`config.mk`:
```
export PLATFORM = asap7
export DESIGN_NAME = time_edit_ctrl
export DESIGN_NICKNAME = d
export VERILOG_FILES = /design/src/rtl/time_edit_ctrl.sv
export SDC_FILE = /design/constraint.sdc
export NUM_CORES = 1
export LEC_CHECK = 0
export BUFFER_PORTS_ARGS = -buffer_cell BUFx2_ASAP7_75t_R
export CAP_MARGIN = 15
export CORE_MARGIN = 1.2
export CORE_UTILIZATION = 35
export CORNER = TC
export DETAILED_ROUTE_END_ITERATION = 16
export HOLD_SLACK_MARGIN = 12.0
export PLACE_DENSITY = 0.58
export REMOVE_ABC_BUFFERS = 1
export SLEW_MARGIN = 10
export SYNTH_ARGS = -nofsm -noshare
export SYNTH_HDL_FRONTEND = slang
export SYNTH_SLANG_ARGS = --single-unit
```
`constraint.sdc`:
```
# times in ps, capacitances in fF
create_clock -name i_clk -period 430 [get_ports i_clk]
set_input_delay 43 -clock i_clk [delete_from_list [all_inputs] [get_ports i_clk]]
set_output_delay 43 -clock i_clk [all_outputs]
set_load 2 [all_outputs]
```
`src/rtl/time_edit_ctrl.sv`:
```
// Edit sequencer for the seconds/minutes/hours BCD registers of the RTC interface.
// Forwards RTC updates in run mode, drives per-field modify/step controls in edit mode.
module time_edit_ctrl #(
   parameter int CNT_W        = 32,
   parameter int REPEAT_DELAY = 25000000,
   parameter int REPEAT_RATE  = 5000000,
   parameter int TIMEOUT      = 500000000
) (
   input  logic       i_clk,
   input  logic       i_rst_n,
   input  logic       i_btn_edit,
   input  logic       i_btn_next,
   input  logic       i_btn_up,
   input  logic       i_btn_down,
   input  logic       i_rtc_valid,
   input  logic       i_wr_ack,
   output logic [2:0] o_mod_sel,
   output logic       o_up_out,
   output logic       o_down_out,
   output logic       o_actualizar,
   output logic       o_wr_req,
   output logic       o_edit_active
);

   typedef enum logic [2:0] {
      S_RUN    = 3'd0,
      S_SEC    = 3'd1,
      S_MIN    = 3'd2,
      S_HOR    = 3'd3,
      S_COMMIT = 3'd4
   } state_t;

   typedef enum logic [1:0] {
      D_NONE = 2'd0,
      D_UP   = 2'd1,
      D_DOWN = 2'd2
   } dir_t;

   localparam logic [CNT_W-1:0] L_DELAY = CNT_W'(REPEAT_DELAY);
   localparam logic [CNT_W-1:0] L_RATE  = CNT_W'(REPEAT_RATE);
   localparam logic [CNT_W-1:0] L_TO_M1 = CNT_W'(TIMEOUT - 1);
   localparam logic [CNT_W-1:0] L_ONE   = CNT_W'(1);
   localparam logic [CNT_W-1:0] L_ZERO  = CNT_W'(0);
   localparam logic [CNT_W-1:0] L_MAX   = {CNT_W{1'b1}};

   state_t           r_state;
   dir_t             r_prev_dir;
   logic [CNT_W-1:0] r_rpt_cnt;
   logic [CNT_W-1:0] r_idle_cnt;
   logic             r_rpt_first;
   logic             r_disarm;

   dir_t             w_dir;
   state_t           w_state_nxt;
   logic             w_in_edit;
   logic             w_timeout;
   logic             w_leave;
   logic             w_fire;
   logic [CNT_W-1:0] w_rpt_target;
   logic [CNT_W-1:0] w_rpt_cnt_nxt;
   logic             w_rpt_first_nxt;
   logic [CNT_W-1:0] w_idle_cnt_nxt;
   logic             w_disarm_nxt;

   // Input decode: active direction (UP has priority) and edit-exit conditions
   always_comb begin
      if (i_btn_up) begin
         w_dir = D_UP;
      end else if (i_btn_down) begin
         w_dir = D_DOWN;
      end else begin
         w_dir = D_NONE;
      end
      w_in_edit = (r_state == S_SEC) || (r_state == S_MIN) || (r_state == S_HOR);
      w_timeout = w_in_edit && !i_btn_edit && !i_btn_next && !i_btn_up && !i_btn_down
                  && (r_idle_cnt >= L_TO_M1);
      w_leave   = w_in_edit && (i_btn_edit || i_btn_next || w_timeout);
   end

   // Next state; EDIT outranks NEXT and timeout in the edit states
   always_comb begin
      w_state_nxt = r_state;
      case (r_state)
         S_RUN: begin
            if (i_btn_edit) w_state_nxt = S_SEC;
            else            w_state_nxt = S_RUN;
         end
         S_SEC, S_MIN, S_HOR: begin
            if (i_btn_edit) begin
               w_state_nxt = S_COMMIT;
            end else if (i_btn_next) begin
               case (r_state)
                  S_SEC:   w_state_nxt = S_MIN;
                  S_MIN:   w_state_nxt = S_HOR;
                  default: w_state_nxt = S_SEC;
               endcase
            end else if (w_timeout) begin
               w_state_nxt = S_RUN;
            end else begin
               w_state_nxt = r_state;
            end
         end
         S_COMMIT: begin
            if (i_wr_ack) w_state_nxt = S_RUN;
            else          w_state_nxt = S_COMMIT;
         end
         default: w_state_nxt = S_RUN;
      endcase
   end

   // Auto-repeat, disarm and idle-timeout bookkeeping
   always_comb begin
      w_rpt_target = r_rpt_first ? L_DELAY : L_RATE;
      w_fire = w_in_edit && !w_leave && !r_disarm && (w_dir != D_NONE)
               && ((w_dir != r_prev_dir) || (r_rpt_cnt >= w_rpt_target));

      if (!w_in_edit || w_leave || r_disarm || (w_dir == D_NONE)) begin
         w_rpt_cnt_nxt   = L_ZERO;
         w_rpt_first_nxt = 1'b0;
      end else if (w_fire) begin
         w_rpt_cnt_nxt   = L_ONE;
         w_rpt_first_nxt = (w_dir != r_prev_dir);
      end else begin
         w_rpt_cnt_nxt   = (r_rpt_cnt == L_MAX) ? r_rpt_cnt : r_rpt_cnt + L_ONE;
         w_rpt_first_nxt = r_rpt_first;
      end

      if (!w_in_edit || i_btn_edit || i_btn_next || i_btn_up || i_btn_down || w_timeout) begin
         w_idle_cnt_nxt = L_ZERO;
      end else begin
         w_idle_cnt_nxt = (r_idle_cnt == L_MAX) ? r_idle_cnt : r_idle_cnt + L_ONE;
      end

      // A hold that spans a field change or edit entry must be released before it steps again
      if (((r_state == S_RUN) && i_btn_edit) || (w_in_edit && i_btn_next && !i_btn_edit)) begin
         w_disarm_nxt = i_btn_up || i_btn_down;
      end else if (!i_btn_up && !i_btn_down) begin
         w_disarm_nxt = 1'b0;
      end else begin
         w_disarm_nxt = r_disarm;
      end
   end

   // State register and registered outputs
   always_ff @(posedge i_clk) begin
      if (!i_rst_n) begin
         r_state       <= S_RUN;
         r_prev_dir    <= D_NONE;
         r_rpt_cnt     <= L_ZERO;
         r_idle_cnt    <= L_ZERO;
         r_rpt_first   <= 1'b0;
         r_disarm      <= 1'b0;
         o_mod_sel     <= 3'b000;
         o_up_out      <= 1'b0;
         o_down_out    <= 1'b0;
         o_actualizar  <= 1'b0;
         o_wr_req      <= 1'b0;
         o_edit_active <= 1'b0;
      end else begin
         r_state       <= w_state_nxt;
         r_prev_dir    <= w_dir;
         r_rpt_cnt     <= w_rpt_cnt_nxt;
         r_idle_cnt    <= w_idle_cnt_nxt;
         r_rpt_first   <= w_rpt_first_nxt;
         r_disarm      <= w_disarm_nxt;
         case (w_state_nxt)
            S_SEC:   o_mod_sel <= 3'b001;
            S_MIN:   o_mod_sel <= 3'b010;
            S_HOR:   o_mod_sel <= 3'b100;
            default: o_mod_sel <= 3'b000;
         endcase
         o_up_out      <= w_fire && (w_dir == D_UP);
         o_down_out    <= w_fire && (w_dir == D_DOWN);
         o_actualizar  <= (r_state == S_RUN) && i_rtc_valid && !i_btn_edit;
         o_wr_req      <= (w_state_nxt == S_COMMIT);
         o_edit_active <= (w_state_nxt != S_RUN);
      end
   end

endmodule

```
==> impl_metrics.toml, run 1 <==
[outcome]
outcome = "finished, final reports clean"

[setup_path]
regToRegStartpoint = "r_idle_cnt[15]"
cp.arrival_ps = 429
regToRegSetupSlack_ps = 60
critPathKind = "flip-flop to flip-flop"
worstSetupStartpointType = "flip-flop"
r2r-end = "r_idle_cnt[6]"
cp-end-kind = "flip-flop"
worst-endpoint-required_ps = 489
r2r.worst_path.cells = 6
cp-startpoint = "r_idle_cnt[15]"
path_max_fanout = 11

[synthesis]
yosysUniqueCellTypes = 33
yosys.area.top_type = "DFFHQNx1"
ys.flop_type = "DFFHQNx1"
yosysSeqAreaShare_pct = 41.2
yosys-top-cells-area = "DFFHQNx1 (41%), AND3x1 (5.4%), OR3x1 (5.1%), AND2x2 (4.4%), OR4x1 (4.2%)"
async_reset_ff_share_pct = 0
ys_ff_latch = 78
synth_top_area_share_pct = 41.2
syn-cell-area_um2 = 55.3
synthCells = 410
syn_area_per_cell_um2 = 0.135
synth-warning-count = 1

[global_route]
grtUsagem3_pct = 10.3
m4_usage_pct = 1.48
overflow = 0
busiest_layer = "M2"
grt_usage_pct = 5.10
grt_pass1_wl_um = 1540
grtUsagem2_pct = 11.2
grt_start_max_net_pins = 25
grt_pass1_vias = 3490

[detailed_routing]
vias = 3609
ant_nets = 0
viasPerCell = 6.78
dr.pass1.iters = 3
drc_errors = 0
dr.first_iter.drc_count = 101
routedWlPerCell_um = 1.70
wl_um = 907

[die]
num_rows = 45
io_pins = 16
initial_core_util_pct = 36.5
core_area_um2 = 152
chipWidth_um = 15.0
die_area_um2 = 224
dieHeight_um = 15.0

[clock_network]
postCtsSetupRepairBufs = 0
insertion_delay_ps = 64
cts_max_level = 3
cts_tree = "done"
clk_pin_slew_ps = 23
cts_root_buf = "BUFx4"
cts_made_buffers = 9
cts.path.max_buffers = 2
clock_sinks = 78

[power]
p_leak_nw = 52.2
ir_worst_vdd_mv = 1.75
p_int_uw = 287
power.density_mw_per_mm2 = 6120
sw_frac_of_total_pct = 22.4
power_switching_uw = 82.6
pwr-share-clk_pct = 37.1
seqPwrFrac_pct = 58.8
combPwrFrac_pct = 4.1

[min_path]
min_path_type = "input pin to flip-flop"
min_from = "i_btn_up"
whs_path_depth = 3
holdPathEnd = "o_up_out"

[finish]
n_antenna_cell = 0
nets = 446
area_delta_synth_final_pct = 9.26
drive_above_1_share_pct = 30.5

[flow_run]
drv_cap = 0

[timing]
post-route-period-util_pct = 86.0
fmax_mhz = 2700
layout_setup_ws_ps = 60.3
hold_viol = 0
tightest_slew_ps = 121
drv_slew = 0
skew_ps = 4.34
setup_viol = 0
worst_slew_margin_rel_pct = 62.1
fin_crit_ps = 370
rsz0062_at_grt = "false"
final.setup.tns_ps = 0

[place]
place_ws_ps = 61.2
place.detailed.hpwl_um = 655
gp_congestion = 0.544
numPortBuffers = 15
## layer usage
layer | routed length (um) | share of wire, % | vias up
M7 | 0 | 0 | -
M6 | 0 | 0 | 0
M2 | 388 | 43 | 1959
M5 | 27 | 3.0 | 0
M3 | 451 | 50 | 110
M1 | - | - | 1513
M4 | 39 | 4.3 | 27
## how the worst max path moves through the flow
stage,slack [ps],cells after the start,endpoint
global placement,68,6,r_idle_cnt[25]
finish,60,6,r_idle_cnt[6]
floorplan,81,6,r_idle_cnt[25]
global route,50,6,r_idle_cnt[6]
detailed placement,61,6,r_idle_cnt[25]
CTS,63,6,r_idle_cnt[6]
## cell type report
class                   instances  area, um^2
multi-input cells             280        29.6
clock buffers                  13        1.47
inverters                      35        1.53
tie cells                      10       0.437
well taps                      90        2.62
clock inverters                 2       0.175
repair buffers                 24        1.79
fillers                       725        91.2
flip-flops and latches         78        22.7
## sequential cells by signal (all words and copies together) (netlist names)
| register | count |
|---|---|
| r_idle_cnt | 32 |
| r_rpt_cnt | 32 |
| o_mod_sel | 3 |
| r_prev_dir | 2 |
| r_state | 2 |
| o_actualizar | 1 |
| o_down_out | 1 |
| o_edit_active | 1 |
| o_up_out | 1 |
| o_wr_req | 1 |
| r_disarm | 1 |
| r_rpt_first | 1 |
## layout by cell type, fill, tap and decap left out, types with 2 or more instances in the layout
cell and instances:
NOR2x1 10, AO32x1 2, OR2x2 13, OR3x1 32, AO21x1 13, OR4x1 23
BUFx10 2, OA211x2 17, XNOR2x2 6, NAND2x1 16, BUFx2 23, OR5x1 12
AND3x1 34, AOI21x1 5, OAI21x1 16, AOI211x1 6, INVx1 35, AND2x2 28
XOR2x2 8, TIELOx1 10, DFFHQNx1 78, AO211x2 2, NOR3x1 6, AND5x1 3
OA21x2 17, NAND3x1 2, BUFx3 3, BUFx4 9, AND4x1 4
## power groups by stage
stage	Clock [mW]	Sequential (mW)	Combinational, mW
final	0.137	0.217	0.0152
after CTS	0.140	0.217	0.0152
after global routing	0.146	0.217	0.0161
after global placement	0	0.226	0.0142
after detailed placement	0	0.226	0.0143
after floorplan	0	0.226	0.0104
## cells by family (layout without fill, tap and decap cells)
kind of cell / Yosys count / count (layout) / synth area share (%)
flops: 78 / 78 / 41.2
simple gates: 185 / 185 / 32.3
buf+inv: 51 / 74 / 5.20
compound gates: 81 / 81 / 17.3
other cells: 1 / 10 / 0.0791
xor+xnor: 14 / 14 / 4.06
## per-stage QoR
stage                     hold WS (ps)  power [mW]  area (um^2)  util (%)  cells
after floorplan                   44.9       0.236         54.3         -    403
after global routing              14.5       0.380         60.4      39.8    532
after global placement            66.2       0.240         58.3      38.5    511
after detailed placement          66.6       0.241         58.3      38.5    511
final                             18.1       0.370         60.4      39.8    532
after CTS                         15.6       0.372         60.4      39.8    532
## worst max-delay path: stages (launching register included)
cell and delay (ps):
DFFHQNx1 74, OR5x1 77, OR4x2 66, NOR3x2 36, AOI211x1 43, AO21x1 32, OA211x2 35
## cells in the mapped netlist (3+ instances only)
| cell type | n |
|---|---|
| DFFHQNx1 | 78 |
| INVx1 | 35 |
| AND3x1 | 34 |
| OR3x1 | 32 |
| AND2x2 | 28 |
| OR4x1 | 23 |
| OA211x2 | 17 |
| OA21x2 | 17 |
| NAND2x1 | 16 |
| OAI21x1 | 16 |
| AO21x1 | 13 |
| OR2x2 | 13 |
| BUFx2 | 12 |
| OR5x1 | 12 |
| NOR2x1 | 10 |
| XOR2x2 | 8 |
| AOI211x1 | 6 |
| NOR3x1 | 6 |
| XNOR2x2 | 6 |
| AOI21x1 | 5 |
| AND4x1 | 4 |
| AND5x1 | 3 |
## repair_timing
action | CTS | global route
hold buffers | 6 | 0
resized for setup | 0 | 0
hold endpoints to repair | 5 | 0
No activity file was read; power rests on OpenSTA's default activity.
==> run 2, diff against run 1 <==
Clock period 430 ps to 440 ps, I/O delays scaled along.
==> run 2 against run 1 <==
Against the previous run:
- worst hold slack got worse by 1.8 ps
- non-clock buffer count fell by 1
- combinational power down 3%
- critical path type unchanged
- sequential share of layout area down 0.21 points
- largest cell class unchanged
- flip-flop and latch count unchanged
==> impl_metrics.toml, run 2 (synthesis results as in run 1) <==
[outcome]
outcome = "finished, final reports clean"

[clock_network]
cts_root_buf = "BUFx4"
insertion_delay_ps = 65
clock_sinks = 78
cts.path.max_buffers = 2
cts_tree = "done"
cts-resized-gates = 0
cts_max_level = 3
clk_pin_slew_ps = 27
cts_made_buffers = 9

[finish]
area_delta_synth_final_pct = 9.87
final_cell_mix = "DFFHQNx1 (78), INVx1 (35), AND3x1 (34)"
drive_above_1_share_pct = 30.5
final_common_cell = "DFFHQNx1"
final_core_utilization_pct = 40.1
stdcell_area_um2 = 60.7
nets = 445
top_regs = "r_idle_cnt: 32 flops, r_rpt_cnt: 32 flops, o_mod_sel: 3 flops"
n_antenna_cell = 0

[setup_path]
cp_cell_sequence = "OR5x1 -> OR4x2 -> NOR3x2 -> AND2x2 -> OR5x1 -> OA211x2"
r2r.worst_path.cells = 6
regToRegSetupSlack_ps = 72
critPathSlowestCell = "DFFHQNx1"
r2r-end = "r_idle_cnt[25]"
regToRegStartpoint = "r_idle_cnt[12]"
path_max_fanout = 11
cp-end-kind = "flip-flop"
critPathCapture = "r_idle_cnt[25]"
cp.arrival_ps = 422
critPathKind = "flip-flop to flip-flop"
crit_top_cell = "OR5x1"
worst-endpoint-required_ps = 494
cp-startpoint = "r_idle_cnt[12]"
max_stage_delay_ps = 80
worstSetupStartpointType = "flip-flop"

[global_route]
grtUsagem2_pct = 10.8
grt_pass1_wl_um = 1500
busiest_layer = "M2"
grt_start_max_net_pins = 25
overflow = 0
grt_pass1_vias = 3364
grtUsagem3_pct = 10.4
m4_usage_pct = 1.58
grt_usage_pct = 5.09

[power]
pwr-share-clk_pct = 39.3
power_switching_uw = 89.9
combPwrFrac_pct = 4.0
p_leak_nw = 52.3
power.density_mw_per_mm2 = 6150
ir_worst_vdd_mv = 1.84
sw_frac_of_total_pct = 24.0
power_uw = 374
p_int_uw = 284
seqPwrFrac_pct = 56.8

[detailed_routing]
ant_nets = 0
vias = 3622
dr.first_iter.drc_count = 75
routedWlPerCell_um = 1.70
drc_errors = 0
viasPerCell = 6.81
wl_um = 902
dr.pass1.iters = 4

[timing]
worst_slew_margin_rel_pct = 61.3
tightest_slew_ps = 124
fin_crit_ps = 368
skew_ps = 4.41
setup_viol = 0
fmax_mhz = 2720
hold_viol = 0
post-route-period-util_pct = 83.6
holdWs_ps = 16.3
final.setup.tns_ps = 0
rsz0062_at_grt = "false"
drv_slew = 0

[die]
initial_core_util_pct = 36.5
core_area_um2 = 152
chipWidth_um = 15.0
io_pins = 16
num_rows = 45
die_area_um2 = 224
dieHeight_um = 15.0

[place]
numPortBuffers = 15
gp_congestion = 0.546
place.detailed.hpwl_um = 650
placed_area_um2 = 58.2

[min_path]
min_from = "i_btn_up"
min_path_type = "input pin to flip-flop"

[flow_run]
drv_cap = 0
run 2: cell types whose count changed in the layout (fill, tap and decap cells not counted):
cell	before	now
BUFx2	23	21
BUFx3	3	2
BUFx4f	0	1
CKINVDCx5p33	0	1
INVx3	1	0
INVx5	1	3
run 2: layer usage:
metal	vias up	wire, um
M1	1512	-
M5	0	28
M7	-	0
M2	1971	375
M3	112	455
M4	27	42
M6	0	0
run 2: worst max-delay path: cells and delay by family (launching register included):
kind	cells	cell delay (ps)
compound gates	1	28
flops	1	80
simple gates	5	247
run 2: what timing repair did:
item                                   CTS  global route
endpoints found under the hold margin    6             0
hold buffers                             6             0
setup buffers                            0             0
run 2: area by class of cell:
class	count	area, um^2
timing repair buffer	23	1.71
inverter	35	1.53
tap	90	2.62
multi-input combinational	280	29.6
tie	10	0.437
sequential	78	22.7
clock inverter	4	0.627
fill	729	90.8
clock buffer	12	1.44
run 2: worst min-delay path by stage:
stage,end,slack (ps),cells past startpoint
2_1_floorplan,o_mod_sel[2],46,1
4_1_cts,o_up_out,14,3
5_1_grt,o_up_out,13,3
3_5_place_dp,r_idle_cnt[28],66,1
3_3_place_gp,r_idle_cnt[28],66,1
6_report,o_up_out,16,3
run 2: power by group through the flow:
stage / combinational (mW) / sequential [mW] / clock, mW
3_3_place_gp: 0.0139 / 0.221 / 0
5_1_grt: 0.0157 / 0.212 / 0.156
6_report: 0.0148 / 0.212 / 0.147
3_5_place_dp: 0.0139 / 0.221 / 0
2_1_floorplan: 0.0102 / 0.221 / 0
4_1_cts: 0.0148 / 0.212 / 0.150
run 2: stage by stage:
step	instances	worst slack, ps
floorplan	403	91.3
global placement	510	76.0
detailed placement	510	72.2
CTS	532	72.5
global route	532	60.1
finish	532	72.2
==> run 3, diff against run 2 <==
Settings changed: PLACE_DENSITY 0.58 to 0.6.
Clock period 440 ps to 310 ps, I/O delays scaled along.
==> run 3 against run 2 <==
Against the previous run:
- power grew 51%
- sequential power rose by 42%
- via count increased by 11%
- largest cell class unchanged
- final cell count increased by 16%
- die area is the same
- critical endpoint is now o_mod_sel[0]
- flip-flop and latch count is the same
==> impl_metrics.toml, run 3 (synthesis results as in run 1) <==
[die]
chipWidth_um = 15.0
core_area_um2 = 152
initial_core_util_pct = 36.5
dieHeight_um = 15.0
die_area_um2 = 224
num_rows = 45
io_pins = 16

[place]
gp_congestion = 0.537
place.detailed.hpwl_um = 722
placed_area_um2 = 64.5
numPortBuffers = 15
placedCellCount = 580

[setup_path]
r2r-end = "o_mod_sel[0]"
worst-endpoint-required_ps = 370
regToRegStartpoint = "r_idle_cnt[23]"
cp.depth = 6
r2r.worst_path.cells = 6
cp_cell_sequence = "OR3x1 -> OR5x1 -> OR4x1 -> OR5x1 -> AO31x2 -> OA211x2"
worstSetupStartpointType = "flip-flop"
cp-end-kind = "flip-flop"
critical_path_buf_inv_count = 0
critPathKind = "flip-flop to flip-flop"
max_stage_delay_ps = 60
cp_top_family = "simple AND/OR/NAND/NOR gates"
crit_top_cell = "OR5x1"
cp-startpoint = "r_idle_cnt[23]"
path_max_fanout = 5
critPathSlowestCell = "OR5x1"
regToRegSetupSlack_ps = 0.1
cp.arrival_ps = 370
critPathCapture = "o_mod_sel[0]"

[clock_network]
cts_made_buffers = 9
clock_sinks = 78
cts.path.max_buffers = 2
cts_root_buf = "BUFx4"
clk_pin_slew_ps = 25
cts_tree = "done"
insertion_delay_ps = 65
cts_max_level = 3

[global_route]
grt_pass1_wl_um = 1610
grt_start_max_net_pins = 25
grt_pass1_vias = 3837
grt_usage_pct = 5.44
overflow = 0

[power]
ir_worst_vdd_mv = 2.63
p_leak_nw = 71.0
power_uw = 566
power.density_mw_per_mm2 = 8210

[timing]
fin_crit_ps = 310
drv_slew = 0
skew_ps = 4.62
tightest_slew_ps = 102
fmax_mhz = 3230
rsz0062_at_grt = "true"
hold_viol = 0
worst_slew_margin_rel_pct = 68.1
setup_viol = 0
post-route-period-util_pct = 100

[min_path]
min_path_type = "input pin to flip-flop"

[finish]
num-fill-cells = 732
drive_above_1_share_pct = 42.0
final_common_cell = "DFFHQNx1"
nets = 531
top_regs = "r_idle_cnt: 32 flops, r_rpt_cnt: 32 flops, o_mod_sel: 3 flops"
final_core_utilization_pct = 45.5
stdcell_area_um2 = 68.9
final_cell_mix = "DFFHQNx1 (78), BUFx3 (76), INVx1 (35)"
final_cells = 618
area_delta_synth_final_pct = 24.7
n_antenna_cell = 0

[flow_run]
drv_cap = 0

[detailed_routing]
wl_um = 991
routedWlPerCell_um = 1.60
viasPerCell = 6.53
dr.first_iter.drc_count = 126
vias = 4038
ant_nets = 0
dr.pass1.iters = 4
drc_errors = 0

[outcome]
outcome = "finished, final reports clean"
[run 3: area by class of cell]
| type | count | area, um^2 | share of cell area [%] |
|---|---|---|---|
| clock buffers | 14 | 2.08 | 3.03 |
| repair buffers | 108 | 9.35 | 13.6 |
| tie cells | 10 | 0.437 | 0.635 |
| clock inverters | 2 | 0.175 | 0.254 |
| multi-input cells | 281 | 30.0 | 43.5 |
| inverters | 35 | 1.53 | 2.22 |
| flip-flops and latches | 78 | 22.7 | 33.0 |
| well taps | 90 | 2.62 | 3.81 |
[run 3: power breakdown]
part	switching, mW	total, mW	internal, mW
combinational	0.0115	0.0243	0.0128
sequential	0.00221	0.301	0.299
clock	0.107	0.241	0.134
total	0.121	0.566	0.445
[run 3: per-layer routing]
layer / GRT usage (%) / up-vias / routed length (um)
M6: 0 / 0 / 0
M7: 0 / - / 0
M1: - / 1685 / -
M4: 1.83 / 31 / 50
M5: 1.74 / 0 / 27
M3: 11.7 / 128 / 523
M2: 11.0 / 2194 / 390
[run 3: metrics by stage]
stage          setup TNS (ps)  hold slack, ps  worst slack, ps
3_3_place_gp                0            53.9             1.27
4_1_cts                     0            17.2             1.82
5_1_grt                 -10.3            15.5            -6.12
2_1_floorplan            -995            32.9            -38.7
6_report                    0            19.5            0.124
3_5_place_dp            -1.22            54.3            -1.22
[run 3: worst reg2reg max path, stage by stage (launching register included)]
cell and delay (ps):
DFFHQNx1 56, OR3x1 41, OR5x1 60, OR4x1 41, OR5x1 40, AO31x2 29
OA211x2 39
[run 3: worst min-delay path by stage]
stage,start,endpoint,slack (ps),cells past startpoint
3_3_place_gp,i_btn_down,r_prev_dir[1],54,2
3_5_place_dp,i_btn_down,r_prev_dir[1],54,2
6_report,i_btn_down,o_down_out,19,4
2_1_floorplan,i_rst_n,o_mod_sel[2],33,1
4_1_cts,i_rst_n,r_prev_dir[0],17,3
5_1_grt,i_btn_down,o_down_out,15,4
[run 3: what timing repair did]
action | 4_1_cts | 5_1_grt
gates resized for setup | 0 | 4
cloned | 0 | 1
endpoints found under the setup margin | 1 | 17
pin swaps | 1 | 13
setup buffers | 1 | 8
hold buffers | 12 | 0
hold endpoints to repair | 10 | 0
